**config.mk**
```make
export PLATFORM = asap7
export DESIGN_NAME = alu_nibble_seq_flat
export DESIGN_NICKNAME = d
export VERILOG_FILES = /design/src/rtl/alu_nibble_seq_if.sv /design/src/rtl/alu_nibble_seq.sv /design/src/flat_wrapper.sv
export SDC_FILE = /design/constraint.sdc
export NUM_CORES = 1
export LEC_CHECK = 0
export ABC_CLOCK_PERIOD_IN_PS = 460
export BUFFER_PORTS_ARGS = -buffer_cell BUFx2_ASAP7_75t_R
export CAP_MARGIN = 5
export CORE_AREA = 1.2 1.2 9.4 9.6
export CORNER = BC
export CTS_CLUSTER_SIZE = 25
export DETAILED_ROUTE_END_ITERATION = 6
export DIE_AREA = 0 0 10.6 10.8
export PLACE_DENSITY = 0.83
export SLEW_MARGIN = 10
export SYNTH_ARGS = -nofsm -noshare
export SYNTH_HDL_FRONTEND = slang
export SYNTH_SLANG_ARGS = --single-unit
```
**constraint.sdc**
```tcl
# times in ps, capacitances in fF
create_clock -name clk -period 460 [get_ports clk]
set_input_delay 69 -clock clk [delete_from_list [all_inputs] [get_ports clk]]
set_output_delay 69 -clock clk [all_outputs]
set_load 1 [all_outputs]
```
**src/rtl/alu_nibble_seq_if.sv**
```systemverilog
// Bundle of request, result and ALU-slice pins around the nibble sequencer.
// Both in_* and out_* use the same handshake: a transfer happens on a rising clk
// edge where valid && ready are both 1; the payload must be stable whenever valid is 1.
interface alu_nibble_seq_if #(parameter int NIBBLES = 4);
    localparam int W = 4 * NIBBLES;

    logic           in_valid;
    logic           in_ready;
    logic [1:0]     in_m;
    logic [W-1:0]   in_a;
    logic [W-1:0]   in_b;
    logic           in_cin;

    logic           alu_m1;
    logic           alu_m0;
    logic [3:0]     alu_a;
    logic [3:0]     alu_b;
    logic           alu_cin;
    logic [3:0]     alu_f;
    logic           alu_cout;

    logic           out_valid;
    logic           out_ready;
    logic [W-1:0]   out_res;
    logic           out_cout;
    logic           out_zero;

    // Environment side: requester, consumer and the combinational ALU slice.
    modport master (
        output in_valid, in_m, in_a, in_b, in_cin, out_ready, alu_f, alu_cout,
        input  in_ready, out_valid, out_res, out_cout, out_zero,
               alu_m1, alu_m0, alu_a, alu_b, alu_cin
    );

    modport slave (
        input  in_valid, in_m, in_a, in_b, in_cin, out_ready, alu_f, alu_cout,
        output in_ready, out_valid, out_res, out_cout, out_zero,
               alu_m1, alu_m0, alu_a, alu_b, alu_cin
    );
endinterface

```
**src/rtl/alu_nibble_seq.sv**
```systemverilog
// Serial multi-nibble sequencer for a 4-bit ALU slice: one nibble per clock, LSB first,
// chain bit looped through a register. Optional zero flag: define ALU_SEQ_ZFLAG_EN.
module alu_nibble_seq #(
    parameter int NIBBLES = 4
) (
    input  logic            clk,
    input  logic            rst_n,
    alu_nibble_seq_if.slave bus,
    output logic [1:0]      dbg_state
);
    localparam int W  = 4 * NIBBLES;
    localparam int KW = (NIBBLES > 1) ? $clog2(NIBBLES) : 1;
    localparam logic [KW-1:0] K_LAST = KW'(NIBBLES - 1);

    typedef enum logic [1:0] {
        IDLE = 2'd0,
        RUN  = 2'd1,
        DONE = 2'd2
    } state_t;

    state_t         state_q, state_d;
    logic [KW-1:0]  k_q, k_d;
    logic           c_q, c_d;
    logic [1:0]     m_q, m_d;
    logic [W-1:0]   a_q, a_d;
    logic [W-1:0]   b_q, b_d;
    logic [W-1:0]   res_q, res_d;

    always_ff @(posedge clk) begin
        if (!rst_n) begin
            state_q <= IDLE;
            k_q     <= '0;
            c_q     <= 1'b0;
            m_q     <= 2'b00;
            a_q     <= '0;
            b_q     <= '0;
            res_q   <= '0;
        end else begin
            state_q <= state_d;
            k_q     <= k_d;
            c_q     <= c_d;
            m_q     <= m_d;
            a_q     <= a_d;
            b_q     <= b_d;
            res_q   <= res_d;
        end
    end

    always_comb begin
        state_d = state_q;
        k_d     = k_q;
        c_d     = c_q;
        m_d     = m_q;
        a_d     = a_q;
        b_d     = b_q;
        res_d   = res_q;
        case (state_q)
            IDLE: begin
                if (bus.in_valid) begin
                    m_d     = bus.in_m;
                    a_d     = bus.in_a;
                    b_d     = bus.in_b;
                    c_d     = bus.in_cin;
                    k_d     = '0;
                    res_d   = '0;
                    state_d = RUN;
                end
            end
            RUN: begin
                // The chain bit is forwarded blindly; the ALU mode decides its meaning.
                res_d[{k_q, 2'b00} +: 4] = bus.alu_f;
                c_d                      = bus.alu_cout;
                if (k_q == K_LAST) begin
                    state_d = DONE;
                end else begin
                    k_d = k_q + 1'b1;
                end
            end
            DONE: begin
                if (bus.out_ready) begin
                    state_d = IDLE;
                end
            end
            default: begin
                state_d = IDLE;
            end
        endcase
    end

    always_comb begin
        bus.in_ready  = (state_q == IDLE);
        bus.out_valid = (state_q == DONE);
        bus.out_res   = res_q;
        bus.out_cout  = c_q;
        bus.alu_m1    = m_q[1];
        bus.alu_m0    = m_q[0];
        bus.alu_a     = 4'h0;
        bus.alu_b     = 4'h0;
        bus.alu_cin   = 1'b0;
        // Operand pins are live only while a nibble is being computed.
        if (state_q == RUN) begin
            bus.alu_a   = a_q[{k_q, 2'b00} +: 4];
            bus.alu_b   = b_q[{k_q, 2'b00} +: 4];
            bus.alu_cin = c_q;
        end
    end

`ifdef ALU_SEQ_ZFLAG_EN
    logic zero_q, zero_d;

    // Armed to 1 on accept, then knocked down by any non-zero result nibble.
    always_comb begin
        zero_d = zero_q;
        if (state_q == IDLE && bus.in_valid) begin
            zero_d = 1'b1;
        end else if (state_q == RUN) begin
            zero_d = zero_q & (bus.alu_f == 4'h0);
        end
    end

    always_ff @(posedge clk) begin
        if (!rst_n) begin
            zero_q <= 1'b0;
        end else begin
            zero_q <= zero_d;
        end
    end

    assign bus.out_zero = zero_q;
`else
    assign bus.out_zero = 1'b0;
`endif

    assign dbg_state = state_q;
endmodule
```
**src/flat_wrapper.sv**
```systemverilog
// flat-port wrapper written by rule: the top's interface ports become plain ports
module alu_nibble_seq_flat 
#(
    parameter int NIBBLES = 4
)
  (clk, rst_n, dbg_state, bus_in_valid, bus_in_m, bus_in_a, bus_in_b, bus_in_cin, bus_out_ready, bus_alu_f, bus_alu_cout, bus_in_ready, bus_out_valid, bus_out_res, bus_out_cout, bus_out_zero, bus_alu_m1, bus_alu_m0, bus_alu_a, bus_alu_b, bus_alu_cin);
  alu_nibble_seq_if #(.NIBBLES(NIBBLES)) bus_i ();
  input  logic clk;
  input  logic rst_n;
  output logic [1:0] dbg_state;
  input wire logic [$bits(bus_i.in_valid)-1:0] bus_in_valid;
  input wire logic [$bits(bus_i.in_m)-1:0] bus_in_m;
  input wire logic [$bits(bus_i.in_a)-1:0] bus_in_a;
  input wire logic [$bits(bus_i.in_b)-1:0] bus_in_b;
  input wire logic [$bits(bus_i.in_cin)-1:0] bus_in_cin;
  input wire logic [$bits(bus_i.out_ready)-1:0] bus_out_ready;
  input wire logic [$bits(bus_i.alu_f)-1:0] bus_alu_f;
  input wire logic [$bits(bus_i.alu_cout)-1:0] bus_alu_cout;
  output wire logic [$bits(bus_i.in_ready)-1:0] bus_in_ready;
  output wire logic [$bits(bus_i.out_valid)-1:0] bus_out_valid;
  output wire logic [$bits(bus_i.out_res)-1:0] bus_out_res;
  output wire logic [$bits(bus_i.out_cout)-1:0] bus_out_cout;
  output wire logic [$bits(bus_i.out_zero)-1:0] bus_out_zero;
  output wire logic [$bits(bus_i.alu_m1)-1:0] bus_alu_m1;
  output wire logic [$bits(bus_i.alu_m0)-1:0] bus_alu_m0;
  output wire logic [$bits(bus_i.alu_a)-1:0] bus_alu_a;
  output wire logic [$bits(bus_i.alu_b)-1:0] bus_alu_b;
  output wire logic [$bits(bus_i.alu_cin)-1:0] bus_alu_cin;
  assign bus_i.in_valid = bus_in_valid;
  assign bus_i.in_m = bus_in_m;
  assign bus_i.in_a = bus_in_a;
  assign bus_i.in_b = bus_in_b;
  assign bus_i.in_cin = bus_in_cin;
  assign bus_i.out_ready = bus_out_ready;
  assign bus_i.alu_f = bus_alu_f;
  assign bus_i.alu_cout = bus_alu_cout;
  assign bus_in_ready = bus_i.in_ready;
  assign bus_out_valid = bus_i.out_valid;
  assign bus_out_res = bus_i.out_res;
  assign bus_out_cout = bus_i.out_cout;
  assign bus_out_zero = bus_i.out_zero;
  assign bus_alu_m1 = bus_i.alu_m1;
  assign bus_alu_m0 = bus_i.alu_m0;
  assign bus_alu_a = bus_i.alu_a;
  assign bus_alu_b = bus_i.alu_b;
  assign bus_alu_cin = bus_i.alu_cin;
  alu_nibble_seq #(.NIBBLES(NIBBLES)) u_core (.clk(clk), .rst_n(rst_n), .bus(bus_i), .dbg_state(dbg_state));
endmodule
```
# Word level (Yosys, flattened, before mapping)
# Cells that the tools add are included.
dict set report word_totals {
  reg_bits 55
  inputBits 44
  elab_cells 41
}
dict set report op_classes {
  add_sub_neg 2
  eq_ne 7
  shifts 4
  muxes 15
  reduce_logical 6
}
# operator count
set ops {}
lappend ops {{16-bit case mux with 2 select lines} 1}
lappend ops {{16-bit by 5-bit variable part select with 4-bit output} 2}
lappend ops {{16-bit bitwise mux} 1}
lappend ops {{16-bit 2-to-1 mux} 1}
lappend ops {{4-bit by 6-bit variable shift with 16-bit output (first input constant)} 1}
lappend ops {{4-bit by 6-bit variable part select with 16-bit output} 1}
lappend ops {{2-bit 2-to-1 mux} 5}
lappend ops {{4-bit 2-to-1 mux} 2}
lappend ops {{2-bit != test (second input constant)} 3}
lappend ops {{4-bit negator with 6-bit output} 1}
lappend ops {{2-bit case mux with 3 select lines} 1}
lappend ops {{3-bit AND reduction} 2}
lappend ops {{2-bit equality test (second input constant)} 2}
lappend ops {{2-bit case mux with 2 select lines} 1}
lappend ops {{2-bit AND reduction} 2}
lappend ops {{2-bit by 1-bit adder with 2-bit output (second input constant)} 1}
lappend ops {{2-bit by 1-bit equality test with 1-bit output (second input constant)} 1}
lappend ops {{2-bit zero test} 1}
lappend ops {{1-bit 2-to-1 mux} 2}
lappend ops {{2-bit by 1-bit != test with 1-bit output (second input constant)} 1}
lappend ops {{1-bit case mux with 2 select lines} 1}
lappend ops {{2-bit nonzero test} 1}

# Depth between registers and ports, before layout
# Gate-level depths: netlist of the first run.
dict set report depth {
  ltp_word 4
  mapped_depth 5
}

# Least setup slack after synthesis of the first run
# OpenSTA, ideal clock, no wires.
dict set report synth_timing {
  path_kind {register to output}
  start {reg u_core.k_q[0]}
  end {out bus_alu_b[0]}
  arrival_ps 131.8
  required_ps 391.0
  path_slack_ps 259.2
  path_stages_with_launch 6
  path_cell_list {DFFHQNx1 BUFx3 BUFx3 NAND2x1 OA211x2 OA21x2}
}
dict set report synth_between {
  elab_chain_cells 2
}
# item line
set synth_lines {}
lappend synth_lines {{start: declaration} alu_nibble_seq.sv:22} ;# logic [KW-1:0] k_q, k_d;
lappend synth_lines {{start signal: assignment} alu_nibble_seq.sv:40} ;# k_q <= k_d;
lappend synth_lines {{16-bit by 5-bit variable part select with 4-bit output} alu_nibble_seq.sv:103} ;# bus.alu_b = b_q[{k_q, 2'b00} +: 4];
lappend synth_lines {{4-bit 2-to-1 mux} alu_nibble_seq.sv:101} ;# if (state_q == RUN) begin
lappend synth_lines {{end: declaration} flat_wrapper.sv:27} ;# output wire logic [$bits(bus_i.alu_b)-1:0] bus_alu_b;
# Every way passes these cells.

# Worst setup path after layout of the first run
dict set report layout_timing {
  start {reg u_core.k_q[0]}
  end {out bus_alu_b[2]}
}
# The elaborated chain is that of the path after synthesis.

==> results.py, run 1 <==
metrics = {
    "clock_network": {
        "cts_resized": 0,
        "clock_sinks": 55,
        "cts-htree-levels": 2,
        "numCtsBuffers": 5,
        "postCtsHoldBufs": 0,
        "cts_setup_buffers": 0,
        "path_clk_slew_ps": 35,
        "cts.path.max_buffers": 2,
        "cts_tree": "built",
        "clkLatencyLatePin_ps": 43,
        "cts-root-buf": "BUFx2",
    },
    "synth": {
        "syn-num-nets": 318,
        "syn_inst": 274,
        "synth_area_per_cell_um2": 0.1332,
        "syn-cell-area_um2": 36.49,
        "ys_ff_latch": 55,
        "ys_seq_area_share_pct": 43.95,
        "yosys_warnings": 1,
        "netlist-cell-type-count": 23,
    },
    "cells_and_area": {
        "area_delta_synth_final_pct": 15.50,
        "multi_input_area_um2": 16.42,
        "regArea_um2": 16.04,
        "nFillCells": 381,
        "antenna_cells": 0,
        "drive_gt1_share_pct": 54.93,
        "finalNetCount": 378,
    },
    "floorplanning": {
        "rows": 30,
        "io_pins": 77,
        "die-area_um2": 114.5,
        "initial_utilization_pct": 55.25,
        "die_h_um": 10.80,
        "die_w_um": 10.60,
        "core_um2": 66.05,
    },
    "timing": {
        "fin_crit_sh_pct": 71.15,
        "finalSetupTns_ps": 0,
        "rsz0062_at_grt": "no",
        "fmaxAchievable_mhz": 3055,
        "finalSetupViolCount": 0,
        "fin_skew_ps": 4.676,
        "slew_viol_final": 0,
        "period_needed_ps": 327.3,
        "relSlewSlack_pct": 32.47,
        "worstMarginPinSlew_ps": 216.1,
        "timing.final.ws_setup_ps": 132.7,
        "hold_violations": 0,
    },
    "placed_design": {
        "numPortBuffers": 75,
        "pre_cts_slack_ps": 187.6,
        "dpl.hpwl_um": 501.2,
        "gp_congestion": 0.5288,
    },
    "job": {
        "max_cap_viol_count": 0,
    },
    "routing": {
        "drt_wl_total_um": 701,
        "wl_per_cell_um": 1.775,
        "antenna_left": 0,
        "via_per_inst": 6.635,
        "drtPass1Iterations": 4,
        "drcViolationCount": 0,
        "initialDrtViolationCount": 62,
        "vias": 2621,
    },
    "global_route": {
        "grt_max_degree": 60,
        "grt_pass1_vias": 2525,
        "track_usage_pct": 7.542,
        "grt.overflow.total": 0,
        "grt_pass1_wl_um": 1110,
    },
    "pwr": {
        "powerDensity_nw_per_um2": 8621,
        "p_leak_nw": 26.64,
        "peakVddDrop_mv": 2.266,
    },
    "worst_setup_path": {
        "crit_arrival_ps": 258,
        "worstPathRequired_ps": 391,
        "crit_type": "register to output port",
        "path_max_fanout": 38,
        "worst_setup_path_start_kind": "register",
        "end_kind": "output port",
        "timing.reg2reg.setup_slack_ps": 228,
    },
    "worst_hold_path": {
        "hp-class": "input pin to register",
    },
    "status": {
        "status": "finished clean",
    },
}
[report_power, final]
group	switching (W)	internal (W)
clock network	0.0000554	0.0000281
registers	0.00000996	0.000194
logic	0.0000315	0.0000444
[metrics by stage]
| stage | area [µm²] | hold WS, ps | power (W) | instances | util [%] |
|---|---|---|---|---|---|
| after floorplan | 36.49 | 47.09 | 0.0002727 | 274 | - |
| after global placement | 41.48 | 45.59 | 0.0002857 | 387 | 62.80 |
| after detailed placement | 41.48 | 45.84 | 0.0002864 | 387 | 62.80 |
| after CTS | 42.15 | 42.60 | 0.0003647 | 395 | 63.82 |
| after global routing | 42.15 | 40.61 | 0.0003735 | 395 | 63.82 |
| final | 42.15 | 42.90 | 0.0003634 | 395 | 63.82 |
[state kept, by name, indices dropped and copies added (netlist names)]
name and count:
u_core.k_q 2, u_core.m_q 2, u_core.dbg_state 2, u_core.a_q 16, u_core.b_q 16, u_core.bus.out_res 16, u_core.bus.out_cout 1
[worst paths after layout]
path	start	end	cells past startpoint
max	u_core.k_q[0]	bus_alu_b[2]	4
min	bus_in_b[5]	u_core.b_q[5]	2
max reg2reg	u_core.k_q[0]	u_core.bus.out_res[7]	4
min reg2reg	u_core.bus.out_res[11]	u_core.bus.out_res[11]	2
[logic make-up (layout without fill, tap and decap cells)]
kind of cell / after synthesis / after routing / share of synthesized area, %
other cells: 1 / 1 / 0.1199
simple gates: 72 / 72 / 18.70
flops: 55 / 55 / 43.95
compound gates: 84 / 84 / 26.29
buf+inv: 62 / 123 / 10.95
[cell usage in the layout (no fill, tap or decap), drive strengths merged, types with 3 or more instances in the layout]
cell	instances
OA21	12
INV	40
NAND2	34
AO21	3
AND4	4
AND3	3
AND2	9
BUF	83
DFFHQN	55
OA211	51
NOR2	4
AO32	16
OR2	18
[layout make-up]
type | count | area share, %
Multi-Input combinational cell | 156 | 38.95
Timing Repair Buffer | 75 | 12.97
Tie cell | 1 | 0.1038
Clock buffer | 8 | 1.591
Inverter | 40 | 4.185
Tap cell | 60 | 4.151
Sequential cell | 55 | 38.05
[routing by layer]
metal | vias to the layer above | GRT usage [%] | routed length, µm
M7 | - | 0 | 0
M6 | 0 | 0 | 0
M5 | 0 | 3.708 | 55
M4 | 53 | 3.083 | 63
M3 | 154 | 15.05 | 330
M2 | 1358 | 15.08 | 252
M1 | 1056 | - | -
[critical path, stage by stage, from the launching register on]
cell and delay, ps:
DFFHQNx1 120, NAND2x1 33, OA211x2 24, OA21x2 17
BUFx2 13
[synth_stat cells]
cell       n  share of area (%)
AND2x2     9                2.2
AND3x1     2               0.48
AND3x4     1               0.56
AND4x2     4                1.3
AO21x1     3               0.72
AO32x1    16                5.1
AOI211x1   1               0.48
BUFx12f    1               0.72
BUFx2     13                2.6
BUFx3      2               0.48
BUFx4f     1               0.32
BUFx6f     5                2.0
DFFHQNx1  55                 44
INVx1     39                4.7
INVx2      1               0.16
NAND2x1   33                7.9
NAND2x2    1               0.40
NOR2x2     4                1.6
OA211x2   51                 16
OA21x2    12                3.4
OAI21x1    1               0.32
OR2x2     18                4.3
TIELOx1    1               0.12
Note: power is estimated with default switching activity, not from simulation.
==> run 2, diff against run 1 <==
- ABC_AREA: not set -> 1
- ABC_CLOCK_PERIOD_IN_PS: 460 -> 291
- CORE_AREA: 1.2 1.2 9.4 9.6 -> 1.2 1.2 10.5 10.7
- DIE_AREA: 0 0 10.6 10.8 -> 0 0 11.7 11.9
- PLACE_DENSITY: 0.83 -> 0.77
- clock period: 460 -> 291 ps (I/O delays scaled with it)
==> results.py, run 2 <==
metrics = {
    "synth": {
        "syn-cell-area_um2": 41.25,
        "ys_ff_latch": 55,
        "yosysTopAreaCell": "DFFHQNx1",
        "netlist-cell-type-count": 27,
        "syn-num-nets": 350,
        "synth_area_leaders": "DFFHQNx1, AOI21x1, NAND3x1",
        "async_flop_share_pct": 0,
        "synth_area_per_cell_um2": 0.1348,
        "synth_top_cell_area_share_pct": 38.88,
        "ys_seq_area_share_pct": 38.88,
        "syn_inst": 306,
        "yosys_warnings": 1,
        "synthMostInstantiatedCell": "AOI21x1",
        "synthTopCellsByCount": "AOI21x1, DFFHQNx1, INVx1",
        "synth_flop_cell": "DFFHQNx1",
    },
    "floorplanning": {
        "die_w_um": 11.70,
        "core_um2": 84.77,
        "initial_utilization_pct": 48.66,
        "die_h_um": 11.90,
        "io_pins": 77,
        "rows": 34,
        "die-area_um2": 139.2,
    },
    "worst_setup_path": {
        "worst_setup_path_start_kind": "register",
        "crit_type": "register to output port",
        "path_max_fanout": 9,
        "rr_startpoint": "u_core.dbg_state[1]",
        "reg2reg_to": "u_core.m_q[0]",
        "rr_worst_depth": 5,
        "timing.reg2reg.setup_slack_ps": 83,
        "worstPathRequired_ps": 247,
        "end_kind": "output port",
        "crit_arrival_ps": 212,
        "crit_start": "u_core.k_q[0]",
    },
    "clock_network": {
        "clkLatencyLatePin_ps": 43,
        "cts_setup_buffers": 0,
        "cts-htree-levels": 2,
        "cts.path.max_buffers": 2,
        "path_clk_slew_ps": 37,
        "cts_resized": 0,
        "cts-root-buf": "BUFx2",
        "cts_tree": "built",
        "clock_sinks": 55,
        "postCtsHoldBufs": 0,
        "numCtsBuffers": 5,
    },
    "routing": {
        "drt_wl_total_um": 777,
        "vias": 2739,
        "m4_length_um": 76,
        "antenna_left": 0,
        "drtPass1Iterations": 4,
        "drcViolationCount": 0,
        "via_per_inst": 6.197,
        "initialDrtViolationCount": 74,
        "wl_m2_um": 301,
        "m3_length_um": 351,
        "wl_per_cell_um": 1.758,
    },
    "global_route": {
        "track_usage_pct": 7.108,
        "grt_max_degree": 36,
        "grt_pass1_vias": 2825,
        "grt_pass1_wl_um": 1275,
        "grt.overflow.total": 0,
    },
    "pwr": {
        "powerDensity_nw_per_um2": 13020,
        "p_leak_nw": 27.19,
        "peakVddDrop_mv": 3.620,
    },
    "timing": {
        "finalSetupViolCount": 0,
        "timing.final.ws_setup_ps": 35.24,
        "fmaxAchievable_mhz": 3910,
        "slew_viol_final": 0,
        "worstMarginPinSlew_ps": 161.5,
        "fin_skew_ps": 4.283,
        "finalSetupTns_ps": 0,
        "relSlewSlack_pct": 49.53,
        "period_needed_ps": 255.8,
        "hold_violations": 0,
        "rsz0062_at_grt": "no",
        "fin_crit_sh_pct": 87.89,
    },
    "cells_and_area": {
        "antenna_cells": 0,
        "drive_gt1_share_pct": 33.42,
        "final_common_cell": "BUFx2",
        "final_cell_mix": "BUFx2, AOI21x1, DFFHQNx1, INVx1, OAI21x1",
        "area_delta_synth_final_pct": 17.36,
        "finalNetCount": 417,
        "instances_no_fill": 442,
        "fin_area_um2": 48.41,
    },
    "worst_hold_path": {
        "holdCritStartpoint": "bus_in_b[7]",
        "hp-class": "input pin to register",
        "hold_depth": 3,
        "hold_path_end": "u_core.b_q[7]",
    },
    "placed_design": {
        "numPortBuffers": 75,
        "gp_congestion": 0.5656,
        "placed_cells": 434,
        "pre_cts_slack_ps": 88.71,
        "dpl.hpwl_um": 611.7,
        "placed_area_um2": 47.37,
    },
    "job": {
        "max_cap_viol_count": 0,
    },
    "status": {
        "status": "finished clean",
    },
}
run 2: metrics by stage:
step	power, W	util, %	hold WS (ps)
final	0.0006302	57.10	9.914
after global routing	0.0006485	57.10	6.801
after CTS	0.0006335	57.10	9.341
after detailed placement	0.0004620	55.88	36.28
after global placement	0.0004606	55.88	35.95
after floorplan	0.0004333	-	35.13
run 2: cell families (layout without fill, tap and decap cells):
group | Yosys count | in the layout | share of synthesized area, %
AO/OA/AOI/OAI | 123 | 123 | 34.29
buffers and inverters | 74 | 142 | 10.99
flip-flops | 55 | 55 | 38.88
AND/OR/NAND/NOR | 53 | 53 | 15.73
other | 1 | 1 | 0.1060
run 2: worst max path at each step:
stage / endpoint / slack, ps / cells past startpoint
2_1_floorplan: bus_alu_a[0] / 123 / 6
3_3_place_gp: bus_alu_b[2] / 91 / 5
3_5_place_dp: bus_alu_b[2] / 89 / 5
4_1_cts: bus_alu_b[2] / 34 / 5
5_1_grt: bus_alu_b[2] / 23 / 5
6_report: bus_alu_b[2] / 35 / 5
run 2: routing by layer:
metal / global-route usage (%) / up-vias / part of all wire, %
M3: 13.54 / 128 / 45
M5: 2.630 / 0 / 6.2
M1: - / 1127 / -
M4: 2.935 / 43 / 9.8
M2: 15.71 / 1441 / 39
M7: 0 / - / 0
M6: 0 / 0 / 0
run 2: cell type report:
type | instances | area (µm²)
inverter | 53 | 2.566
clock buffer | 8 | 1.035
timing repair buffer | 81 | 6.109
fill | 469 | 36.36
sequential | 55 | 16.04
tap | 68 | 1.983
multi-input combinational | 176 | 20.63
tie | 1 | 0.04374
run 2: worst max-delay path: stages (launching register included):
cell	delay, ps
DFFHQNx1	71
INVx1	44
NOR2x1	15
OAI21x1	12
AOI21x1	9
BUFx2	16
run 2: report_power, final:
group | switching (W) | internal, W | total [W]
Combinational | 0.0000768 | 0.0000504 | 0.000127
Clock | 0.0000936 | 0.0000861 | 0.000180
Sequential | 0.0000162 | 0.000307 | 0.000323
Total | 0.000187 | 0.000444 | 0.000630
==> run 3, diff against run 2 <==
- PLACE_DENSITY: 0.77 -> 0.86
- SETUP_SLACK_MARGIN: not set -> 40.0
==> results.py, run 3 (synthesis gave the netlist of run 2 again) <==
metrics = {
    "pwr": {
        "combPwrFrac_pct": 21.3,
        "powerDensity_nw_per_um2": 12360,
        "intPower_w": 0.0004127,
        "power.switching_w": 0.0001803,
        "pwr-share-seq_pct": 54.7,
        "peakVddDrop_mv": 2.889,
        "power_switching_share_pct": 30.41,
        "p_clk_share_pct": 24.0,
        "p_leak_nw": 26.87,
    },
    "clock_network": {
        "numCtsBuffers": 5,
        "cts-htree-levels": 2,
        "path_clk_slew_ps": 35,
        "cts_setup_buffers": 0,
        "clock_sinks": 55,
        "cts_tree": "built",
        "postCtsHoldBufs": 0,
        "cts-root-buf": "BUFx2",
        "clkLatencyLatePin_ps": 42,
        "cts.path.max_buffers": 2,
    },
    "global_route": {
        "grt_pass1_vias": 2762,
        "grt_pass1_wl_um": 1275,
        "grt.overflow.total": 0,
        "grt_max_degree": 62,
        "track_usage_pct": 7.060,
    },
    "worst_setup_path": {
        "path_cells": "BUFx3 -> AOI21x1 -> INVx1 -> AO21x1 -> AOI21x1 -> BUFx2",
        "crit_type": "register to output port",
        "crit_start": "u_core.k_q[0]",
        "path_buf_inv": 3,
        "crit_top_cell": "AOI21x1",
        "end_kind": "output port",
        "crit_slowest_cell": "DFFHQNx2",
        "timing.reg2reg.setup_slack_ps": 88,
        "worstPathRequired_ps": 247,
        "path_delay_family": "flip-flops",
        "rr_startpoint": "u_core.dbg_state[1]",
        "path_max_fanout": 9,
        "worst_setup_path_start_kind": "register",
        "crit_arrival_ps": 200,
        "cpPeakStageDelay_ps": 68,
    },
    "worst_hold_path": {
        "holdCritStartpoint": "bus_in_m[0]",
        "hp-class": "input pin to register",
    },
    "timing": {
        "rsz0062_at_grt": "yes",
        "slew_viol_final": 0,
        "hold_violations": 0,
        "finalSetupViolCount": 0,
        "fin_crit_sh_pct": 83.64,
        "finalSetupTns_ps": 0,
        "period_needed_ps": 243.4,
        "relSlewSlack_pct": 47.66,
        "fin_skew_ps": 3.436,
        "fmaxAchievable_mhz": 4109,
        "worstMarginPinSlew_ps": 167.5,
    },
    "floorplanning": {
        "rows": 34,
        "core_um2": 84.77,
        "die-area_um2": 139.2,
        "io_pins": 77,
        "die_w_um": 11.70,
        "die_h_um": 11.90,
        "initial_utilization_pct": 48.66,
    },
    "routing": {
        "drcViolationCount": 0,
        "via_per_inst": 6.223,
        "drtPass1Iterations": 4,
        "drt_wl_total_um": 767,
        "wl_per_cell_um": 1.743,
        "initialDrtViolationCount": 73,
        "vias": 2738,
        "antenna_left": 0,
    },
    "cells_and_area": {
        "antenna_cells": 0,
        "finalNetCount": 416,
        "drive_gt1_share_pct": 34.14,
        "fin_area_um2": 48.00,
        "final_common_cell": "BUFx2",
        "finalCoreUtilization_pct": 56.62,
        "instances_no_fill": 440,
        "final_cell_mix": "BUFx2, AOI21x1, DFFHQNx1, INVx1, OAI21x1",
        "area_delta_synth_final_pct": 16.37,
        "nFillCells": 478,
    },
    "placed_design": {
        "dpl.hpwl_um": 607,
        "placed_area_um2": 47.22,
        "placed_cells": 433,
        "numPortBuffers": 75,
        "gp_congestion": 0.5745,
    },
    "job": {
        "max_cap_viol_count": 0,
    },
    "status": {
        "status": "finished clean",
    },
}
==> run 3: changes by cell type in the layout (fill, tap and decap cells not counted), sizes merged <==
cell  previous run  this run
BUF             89        87
==> run 3: path summary, 6_finish.rpt <==
kind                                               to  depth (start not counted)
worst max register to register  u_core.bus.out_res[9]                          5
worst min register to register          u_core.m_q[1]                          1
worst max-delay path                     bus_alu_a[0]                          6
worst min-delay path                    u_core.m_q[0]                          3
==> run 3: power by group through the flow <==
stage          combinational [W]  sequential (W)  clock (W)
5_1_grt                 0.000133        0.000326   0.000152
2_1_floorplan           0.000103        0.000331          0
6_report                0.000126        0.000324   0.000143
3_5_place_dp            0.000126        0.000334          0
4_1_cts                 0.000127        0.000324   0.000144
3_3_place_gp            0.000125        0.000334          0
==> run 3: worst min-delay path, stage by stage <==
cell and delay [ps]:
BUFx2 11, OAI21x1 8, AOI21x1 6
==> run 3: metrics by stage <==
step	worst slack, ps	total power (W)	hold WS, ps
3_5_place_dp	85.95	0.0004607	36.28
2_1_floorplan	123.5	0.0004333	35.13
3_3_place_gp	89.96	0.0004593	35.96
6_report	47.62	0.0005930	11.24
4_1_cts	46.92	0.0005949	10.96
5_1_grt	39.94	0.0006102	8.557
==> run 3: repair_timing <==
item,in CTS,in global routing
gates resized for setup,1,3
endpoints found under the setup margin,8,8
hold endpoints to repair,0,0
pin swaps,0,0
==> run 3: layer usage <==
layer / track usage [%] / wire length [µm] / vias to the layer above
M5: 2.751 / 45 / 0
M7: 0 / 0 / -
M1: - / - / 1124
M3: 13.07 / 349 / 153
M6: 0 / 0 / 0
M4: 3.079 / 88 / 47
M2: 15.76 / 284 / 1414
==> run 3: layout make-up <==
class	instances	area [µm²]	area share, %
multi-input combinational	176	20.63	42.98
sequential	55	16.08	33.51
timing repair buffer	80	5.963	12.42
inverter	53	2.581	5.377
tap	68	1.983	4.131
clock buffer	7	0.7144	1.488
tie	1	0.04374	0.09113
